## src/rtl/mips_regfile_mp_if.sv

```systemverilog
// Bus bundle for the multi-port register file: read ports, the writeback port and scoreboard marking.
// The master drives requests; the slave (the register file) returns read data and busy status.
interface mips_regfile_mp_if #(
    parameter int DATA_W = 32,
    parameter int DEPTH  = 32,
    parameter int NUM_RD = 2
);
    localparam int AW = $clog2(DEPTH);

    logic [NUM_RD-1:0]        rd_en;
    logic [NUM_RD*AW-1:0]     rd_addr;
    logic [NUM_RD*DATA_W-1:0] rd_data;
    logic [NUM_RD-1:0]        rd_busy;
    logic                     wr_en;
    logic [AW-1:0]            wr_addr;
    logic [DATA_W/8-1:0]      wr_be;
    logic [DATA_W-1:0]        wr_data;
    logic                     busy_set;
    logic [AW-1:0]            busy_addr;
    logic                     busy_any;

    modport master (
        output rd_en, rd_addr, wr_en, wr_addr, wr_be, wr_data, busy_set, busy_addr,
        input  rd_data, rd_busy, busy_any
    );

    modport slave (
        input  rd_en, rd_addr, wr_en, wr_addr, wr_be, wr_data, busy_set, busy_addr,
        output rd_data, rd_busy, busy_any
    );
endinterface

```

## src/rtl/mips_regfile_mp.sv

```systemverilog
// Multi-port MIPS general-purpose register file with byte-lane writes, write-first read bypass
// and a per-register pending-write scoreboard used by decode to stall on outstanding loads.
module mips_regfile_mp #(
    parameter int DATA_W = 32,
    parameter int DEPTH  = 32,
    parameter int NUM_RD = 2
) (
    input logic              clk,
    input logic              rst_n,
    mips_regfile_mp_if.slave bus
);
    localparam int AW = $clog2(DEPTH);
    localparam int NB = DATA_W / 8;

    function automatic logic [DATA_W-1:0] merge_bytes(
        input logic [DATA_W-1:0] old_v,
        input logic [DATA_W-1:0] new_v,
        input logic [NB-1:0]     be
    );
        logic [DATA_W-1:0] res;
        res = old_v;
        for (int k = 0; k < NB; k++) begin
            if (be[k]) begin
                res[k*8 +: 8] = new_v[k*8 +: 8];
            end else begin
                res[k*8 +: 8] = old_v[k*8 +: 8];
            end
        end
        return res;
    endfunction

    logic [DATA_W-1:0]        mem_r [DEPTH];
    logic [DEPTH-1:0]         busy_r;
    logic [DEPTH-1:0]         busy_nxt_s;
    logic                     wr_act_s;
    logic [DATA_W-1:0]        wr_merged_s;
    logic [NUM_RD*DATA_W-1:0] rd_data_r;
    logic [NUM_RD*DATA_W-1:0] rd_data_nxt_s;
    logic [NUM_RD-1:0]        rd_busy_r;
    logic [NUM_RD-1:0]        rd_busy_nxt_s;

    // Register 0 is hardwired to zero, so writes aimed at it never touch the array
    assign wr_act_s = bus.wr_en && (bus.wr_addr != {AW{1'b0}});

    // Merged value of the write target: the array content and the bypass both use it
    always_comb begin
        wr_merged_s = merge_bytes(mem_r[bus.wr_addr], bus.wr_data, bus.wr_be);
    end

    // Post-edge scoreboard: retire clears first so a same-cycle new load keeps the bit set
    always_comb begin
        busy_nxt_s = busy_r;
        if (bus.wr_en) begin
            busy_nxt_s[bus.wr_addr] = 1'b0;
        end else begin
            busy_nxt_s[bus.wr_addr] = busy_r[bus.wr_addr];
        end
        if (bus.busy_set) begin
            busy_nxt_s[bus.busy_addr] = 1'b1;
        end else begin
            busy_nxt_s[bus.busy_addr] = busy_nxt_s[bus.busy_addr];
        end
        busy_nxt_s[0] = 1'b0;
    end

    // Per-port read selection with write-first bypass and post-update busy
    always_comb begin
        logic [AW-1:0] ra_s;
        ra_s          = {AW{1'b0}};
        rd_data_nxt_s = rd_data_r;
        rd_busy_nxt_s = rd_busy_r;
        for (int p = 0; p < NUM_RD; p++) begin
            ra_s = bus.rd_addr[p*AW +: AW];
            if (bus.rd_en[p]) begin
                if (ra_s == {AW{1'b0}}) begin
                    rd_data_nxt_s[p*DATA_W +: DATA_W] = {DATA_W{1'b0}};
                end else if (wr_act_s && (ra_s == bus.wr_addr)) begin
                    rd_data_nxt_s[p*DATA_W +: DATA_W] = wr_merged_s;
                end else begin
                    rd_data_nxt_s[p*DATA_W +: DATA_W] = mem_r[ra_s];
                end
                rd_busy_nxt_s[p] = busy_nxt_s[ra_s];
            end else begin
                rd_data_nxt_s[p*DATA_W +: DATA_W] = rd_data_r[p*DATA_W +: DATA_W];
                rd_busy_nxt_s[p]                  = rd_busy_r[p];
            end
        end
    end

    // Register array and scoreboard state
    always_ff @(posedge clk or negedge rst_n) begin
        if (!rst_n) begin
            for (int r = 0; r < DEPTH; r++) begin
                mem_r[r] <= {DATA_W{1'b0}};
            end
            busy_r <= {DEPTH{1'b0}};
        end else begin
            if (wr_act_s) begin
                mem_r[bus.wr_addr] <= wr_merged_s;
            end else begin
                mem_r[bus.wr_addr] <= mem_r[bus.wr_addr];
            end
            busy_r <= busy_nxt_s;
        end
    end

    // Registered read ports
    always_ff @(posedge clk or negedge rst_n) begin
        if (!rst_n) begin
            rd_data_r <= {(NUM_RD*DATA_W){1'b0}};
            rd_busy_r <= {NUM_RD{1'b0}};
        end else begin
            rd_data_r <= rd_data_nxt_s;
            rd_busy_r <= rd_busy_nxt_s;
        end
    end

    assign bus.rd_data  = rd_data_r;
    assign bus.rd_busy  = rd_busy_r;
    assign bus.busy_any = |busy_r;
endmodule

```

## src/flat_wrapper.sv

```systemverilog
// flat-port wrapper written by rule: the top's interface ports become plain ports
module mips_regfile_mp_flat 
#(
    parameter int DATA_W = 32,
    parameter int DEPTH  = 32,
    parameter int NUM_RD = 2
)
  (clk, rst_n, bus_rd_en, bus_rd_addr, bus_wr_en, bus_wr_addr, bus_wr_be, bus_wr_data, bus_busy_set, bus_busy_addr, bus_rd_data, bus_rd_busy, bus_busy_any);
  mips_regfile_mp_if #(.DATA_W(DATA_W), .DEPTH(DEPTH), .NUM_RD(NUM_RD)) bus_i ();
  input logic clk;
  input logic rst_n;
  input wire logic [$bits(bus_i.rd_en)-1:0] bus_rd_en;
  input wire logic [$bits(bus_i.rd_addr)-1:0] bus_rd_addr;
  input wire logic [$bits(bus_i.wr_en)-1:0] bus_wr_en;
  input wire logic [$bits(bus_i.wr_addr)-1:0] bus_wr_addr;
  input wire logic [$bits(bus_i.wr_be)-1:0] bus_wr_be;
  input wire logic [$bits(bus_i.wr_data)-1:0] bus_wr_data;
  input wire logic [$bits(bus_i.busy_set)-1:0] bus_busy_set;
  input wire logic [$bits(bus_i.busy_addr)-1:0] bus_busy_addr;
  output wire logic [$bits(bus_i.rd_data)-1:0] bus_rd_data;
  output wire logic [$bits(bus_i.rd_busy)-1:0] bus_rd_busy;
  output wire logic [$bits(bus_i.busy_any)-1:0] bus_busy_any;
  assign bus_i.rd_en = bus_rd_en;
  assign bus_i.rd_addr = bus_rd_addr;
  assign bus_i.wr_en = bus_wr_en;
  assign bus_i.wr_addr = bus_wr_addr;
  assign bus_i.wr_be = bus_wr_be;
  assign bus_i.wr_data = bus_wr_data;
  assign bus_i.busy_set = bus_busy_set;
  assign bus_i.busy_addr = bus_busy_addr;
  assign bus_rd_data = bus_i.rd_data;
  assign bus_rd_busy = bus_i.rd_busy;
  assign bus_busy_any = bus_i.busy_any;
  mips_regfile_mp #(.DATA_W(DATA_W), .DEPTH(DEPTH), .NUM_RD(NUM_RD)) u_core (.clk(clk), .rst_n(rst_n), .bus(bus_i));
endmodule
```

## config.mk

```make
export PLATFORM = asap7
export DESIGN_NAME = mips_regfile_mp_flat
export DESIGN_NICKNAME = d
export VERILOG_FILES = /design/src/rtl/mips_regfile_mp_if.sv /design/src/rtl/mips_regfile_mp.sv /design/src/flat_wrapper.sv
export SDC_FILE = /design/constraint.sdc
export NUM_CORES = 2
export LEC_CHECK = 0
export ABC_AREA = 1
export ABC_CLOCK_PERIOD_IN_PS = 320
export BUFFER_PORTS_ARGS = -buffer_cell BUFx2_ASAP7_75t_R
export CAP_MARGIN = 5
export CORE_ASPECT_RATIO = 1.1
export CORE_UTILIZATION = 45
export CORNER = BC
export CTS_BUF_LIST = BUFx4_ASAP7_75t_R BUFx8_ASAP7_75t_R BUFx16f_ASAP7_75t_R
export DETAILED_ROUTE_END_ITERATION = 16
export PLACE_DENSITY = 0.66
export SYNTH_ARGS = -nofsm -noshare
export SYNTH_HDL_FRONTEND = slang
export SYNTH_SLANG_ARGS = --single-unit
```

## constraint.sdc

```tcl
# times in ps, capacitances in fF
create_clock -name clk -period 320 [get_ports clk]
set_clock_uncertainty 15 [all_clocks]
set_input_delay 32 -clock clk [delete_from_list [all_inputs] [get_ports clk]]
set_output_delay 32 -clock clk [all_outputs]
set_load 0.5 [all_outputs]
```

## After elaboration in Yosys (flattened, before gate mapping)

Index checks and enable logic that the tools add are counted.

| storage, ports and cells | value |
|---|---|
| register bits | 1121 |
| input port bits | 62 |
| output and inout bits | 67 |
| logic and storage cells | 103 |

| operators by class | value |
|---|---|
| magnitude comparators | 10 |
| eq/ne operators | 2 |
| multiplexer cells | 38 |
| bitwise operators | 6 |
| reduce and logical (&&, ||, !) cells | 10 |

Operator list:

| cell | number |
|---|---|
| 1024-bit bitwise mux | 2 |
| 1024-bit two-way mux | 1 |
| 32-bit binary-select mux with 5-bit select | 3 |
| 32-bit two-way mux | 13 |
| 32-bit demux with 5-bit select | 1 |
| 32-bit bitwise mux | 2 |
| 32-bit AND | 1 |
| 8-bit two-way mux | 4 |
| 32-bit inverter | 1 |
| 32-bit bitwise OR | 1 |
| 31-bit OR reduction | 1 |
| 5-bit by 6-bit < comparator with 1-bit output (second input constant) | 4 |
| 1-bit binary-select mux with 5-bit select | 4 |
| 6-bit >= comparator (second input constant) | 3 |
| 5-bit inverter with 6-bit output | 3 |
| 1-bit demux with 5-bit select | 2 |
| 5-bit == test | 2 |
| 5-bit by 1-bit >= comparator with 1-bit output (second input constant) | 2 |
| 5-bit zero test | 2 |
| 1-bit logical AND | 6 |
| 6-bit by 1-bit < comparator with 1-bit output (second input constant) | 1 |
| 1-bit two-way mux | 6 |
| 5-bit nonzero test | 1 |

## Depth between registers and ports, before layout

| depth | value |
|---|---|
| depth after elaboration | 13 |
| gate-level depth with buffers | 14 |
| gate-level depth less buffers | 12 |

## Worst setup path after synthesis

Ideal clock, no wire load.

| timing | value |
|---|---|
| kind | input -> register |
| start | input bus_wr_addr[1] |
| end | register u_core.mem_r[739] (netlist name) |
| library setup time | 15.2 ps |
| arrival | 233.2 ps |
| required time | 289.8 ps |
| slack | 56.6 ps |
| stages | 13 |
| cells stage by stage | BUFx4f > INVx3 > NOR2x2 > BUFx3 > BUFx2 > AO22x1 > OAI21x1 > NAND2x1 > NOR2x1 > AOI21x1 > AOI211x1 > BUFx3 > OAI21x1 |

| between the ends | value |
|---|---|
| longest elaborated chain between the ends | 7 |
| elaborated cells between the ends (all ways) | 15 |
| classes of those cells | 2 x order compare; 9 x mux; 1 x bitwise; 3 x reduce/logical |

Ends and longest elaborated chain:

| element | RTL line | source |
|---|---|---|
| from (decl) | flat_wrapper.sv:15 | `input wire logic [$bits(bus_i.wr_addr)-1:0] bus_wr_addr;` |
| 5-bit inverter with 6-bit output (not written as such) | mips_regfile_mp.sv:47, mips_regfile_mp.sv:99, mips_regfile_mp.sv:101 |  |
| 6-bit >= comparator (not written as such) (tied with other cells) | mips_regfile_mp.sv:99, mips_regfile_mp.sv:101 |  |
| 1-bit logical AND (not written as such) / 32-bit two-way mux (equally long branches) | mips_regfile_mp.sv:99, mips_regfile_mp.sv:101, mips_regfile_mp.sv:47 |  |
| 32-bit two-way mux (on tied branches) | mips_regfile_mp.sv:99, mips_regfile_mp.sv:101, mips_regfile_mp.sv:47 |  |
| 32-bit demux with 5-bit select / 8-bit two-way mux (equally long branches) | mips_regfile_mp.sv:99, mips_regfile_mp.sv:101, mips_regfile_mp.sv:23 |  |
| 1024-bit bitwise mux (on tied branches) | mips_regfile_mp.sv:101, mips_regfile_mp.sv:99 |  |
| 1024-bit two-way mux * | mips_regfile_mp.sv:98 | `if (wr_act_s) begin` |
| to (signal, indexed assignment) | mips_regfile_mp.sv:94 | `mem_r[r] <= {DATA_W{1'b0}};` |
| to (signal, indexed assignment) | mips_regfile_mp.sv:99 | `mem_r[bus.wr_addr] <= wr_merged_s;` |
| to (signal, indexed assignment) | mips_regfile_mp.sv:101 | `mem_r[bus.wr_addr] <= mem_r[bus.wr_addr];` |
| to (decl) | mips_regfile_mp.sv:32 | `logic [DATA_W-1:0] mem_r [DEPTH];` |

Every way passes the cells marked *; elsewhere a longest branch is shown, timed or not. The select of a mux whose other input is x is not followed.
A chain may end at the register's enable or synchronous reset.

## Worst setup path after layout

| timing | value |
|---|---|
| start | input bus_wr_addr[0] |
| end | register u_core.mem_r[642] (netlist name) |

The elaborated chain is that of the path after synthesis.

==> impl_metrics.toml <==
[sta]
rsz0062_at_grt = "false"
maxClockFrequency_ghz = 3.17
timing.final.crit_share_pct = 98.6
fin_crit_ps = 316
tightest_slew_ps = 315
relSlewSlack_pct = 1.59
report.final.slew_viol_count = 0
setup_viol = 0
hold_viol_final = 0
whs_ps = 19.2

[setup_path]
end_kind = "flip-flop"
cpMostUsedCell = "OAI21x1"
critPathBufInv = 4
crit_slowest_cell = "OAI21x1"
cp.arrival_ps = 367
critPathMaxFanout = 100
path_cells = "BUFx2 > NOR2x2 > BUFx6f > AO21x2 > INVx6 > BUFx24 > OAI21x1 > OAI21x1"
setup.worst_path.class = "in2reg"
r2r_start = "u_core.mem_r[168]$_DFFE_PN0P_"
worstSetupStartpointType = "input pin"
max_stage_delay_ps = 43
startpoint = "bus_wr_addr[0]"
critical_path_required_ps = 371
cp_top_family = "buffers and inverters"

[placed_design]
place_area_sq_mm = 0.00143
io_buffer_count = 128
dp_hpwl_microns = 35700
gp_congestion = 0.664

[finish]
n_antenna_cell = 0
post-route-util_pct = 50.1
nets = 11900
fin_area_sq_mm = 0.00148
drive_gt1_share_pct = 18.4
synthToLayoutAreaGrowth_pct = 11.0

[global_routing]
grt_use_total_pct = 19.6
grt_overflow = 0
grt_pass1_vias = 100000
grt_max_degree = 101
grt_pass1_wl_microns = 72800

[clocking]
numCtsBuffers = 66
clockRootBuffer = "BUFx16f"
clkSinkCount = 1121
clkTransAtPathRegs_ps = 13
clock_path_buffers = 3
cts_tree = "built"
cts.repair.resized = 0
clk_latency_ps = 80
post-cts-setup-buffers = 0
cts_max_level = 3

[synth]
syn_inst = 10400
syn_avg_cell_area_sq_um = 0.128
netlist-cell-type-count = 38
ys_warn_count = 1
yosysTopAreaCell = "DFFASRHQNx1"
synth.top_cell.area_share_pct = 31.8
synth.area.top_cells = "DFFASRHQNx1, OAI21x1, NAND2x1, AO22x1, AO21x1"
yosysSeqAreaShare_pct = 31.8
synth_seq_cells = 1121
async_reset_ff_share_pct = 100
synth_area_sq_mm = 0.00134
synth_common_cells = "OAI21x1, NAND2x1, INVx1"
yosysMostFrequentCell = "OAI21x1"
synth_flop_cell = "DFFASRHQNx1"

[routing]
viasPerCell = 9.62
postRouteWirelength_microns = 53900
num_vias = 120000
drt-initial-drc-count = 2806
ant_nets = 0
first_pass_iters = 8
drc = 0
dr_wl_m3_microns = 25000
wl_m4_microns = 11500
routedWlPerCell_microns = 4.31
drt-m2-wl_microns = 13900

[power_and_ir_drop]
p_clk_share_pct = 23.6
power_leakage_nw = 740
ir_worst_vdd_v = 0.00610
intPower_mw = 10.7
comb_power_share_pct = 43.1
seq_power_share_pct = 33.3
switching_power_mw = 7.89
powerDensity_mw_per_mm2 = 12500
switching_share_pct = 42.4

[job]
cap_violations = 0

[floorplanning]
die_w_microns = 53.9
core_region_area_sq_mm = 0.00296
rows = 211
start_util_pct = 45.2
dieHeight_microns = 59.1
boundaryPins = 129
die_area_sq_mm = 0.00319

[min_path]
hold_path_class = "in2reg"
holdCritStartpoint = "bus_wr_data[19]"

[run_status]
status = "completed"
layout make-up:
type                            count  area [sq um]
Tie cell                         1121          49.0
Timing Repair Buffer             1279           130
Clock buffer                       91          25.6
Sequential cell                  1121           425
Inverter                         1175          52.6
Multi-Input combinational cell   7060           780
Fill cell                       15000          1470
Clock inverter                     26          1.94
Tap cell                          635          18.5
placed cells by master (no fill, tap or decap), types with 9 or more instances in the layout:
master       instances
AOI21x1            196
AND3x1              16
DFFASRHQNx1       1121
INVx2               57
AOI211x1           143
NAND3x1             13
AOI22x1             23
AND2x2              34
AO221x1            213
BUFx8               13
OAI21x1           2583
AO22x1             544
NOR2x2              39
NOR2x1             241
BUFx16f             71
TIEHIx1           1121
BUFx3              455
BUFx4               11
INVx1             1114
BUFx2              435
NAND2x1           1403
OA21x2             621
NOR3x1               9
AO21x1             812
AOI221x1           134
BUFx6f             380
INVx3               25
sequential cells by signal, indices dropped and copies added, names as in the netlist:
signal / flops
u_core.busy_r: 31
u_core.bus.rd_busy: 2
u_core.bus.rd_data: 64
u_core.mem_r: 1024
final timing paths:
kind | endpoint | slack (ps) | cells after the start
max in group asynchronous | u_core.mem_r[849]$_DFFE_PN0P_ | 69 | 8
worst max register to register | u_core.mem_r[72]$_DFFE_PN0P_ | 59 | 10
worst min register to register | u_core.mem_r[1015]$_DFFE_PN0P_ | 22 | 1
worst min-delay path | u_core.bus.rd_data[51]$_DFFE_PN0P_ | 19 | 7
worst max-delay path | u_core.mem_r[642]$_DFFE_PN0P_ | 4 | 8
min in group asynchronous | u_core.mem_r[429]$_DFFE_PN0P_ | 21 | 6
stage by stage:
stage / worst slack (ps) / std cells / power [mW] / TNS [ps]
final: 4.43 / 12500 / 18.6 / 0
after global routing: 26.3 / 12500 / 18.9 / 0
after CTS: 50.8 / 12500 / 18.4 / 0
after detailed placement: -9.23 / 12100 / 14.0 / -273
after global placement: -9.82 / 12100 / 13.9 / -274
after floorplan: 56.6 / 11500 / 12.6 / 0
kinds of logic (layout without fill, tap and decap cells):
logic type	count (synthesis)	in the layout	share of synthesized area (%)
AOI/OAI and AO/OA	5270	5270	46.2
buffers and inverters	2244	2571	9.95
and+or+nand+nor	1780	1780	11.9
DFF	1121	1121	31.8
xor gates and xnor gates	10	10	0.120
other	1	1121	0.00328
per-layer routing:
metal | up-vias | share of wire, % | global-route usage (%)
M2 | 66100 | 26 | 40.4
M6 | 31 | 0.19 | 0.150
M3 | 14600 | 46 | 38.5
M7 | - | 0.18 | 0.266
M5 | 104 | 6.2 | 7.27
M4 | 2003 | 21 | 10.3
M1 | 37500 | - | -
repair_timing:
action	in CTS	in global routing
endpoints found under the setup margin	0	0
hold buffers	316	0
endpoints found under the hold margin	1603	0
worst reg2reg max path, delay by kind of cell (launching register included):
family / cells / stage delay, ps
AOI/OAI and AO/OA: 4 / 67
buffers and inverters: 2 / 43
DFF: 1 / 45
and+or+nand+nor: 4 / 71
power groups by stage:
stage	clock network, mW	logic [mW]	registers [mW]
floorplan	0	6.37	6.21
global placement	0	7.63	6.26
detailed placement	0	7.71	6.27
CTS	4.34	7.84	6.18
global route	4.49	8.23	6.23
finish	4.39	8.02	6.18
No activity file was read; power rests on OpenSTA's default activity.
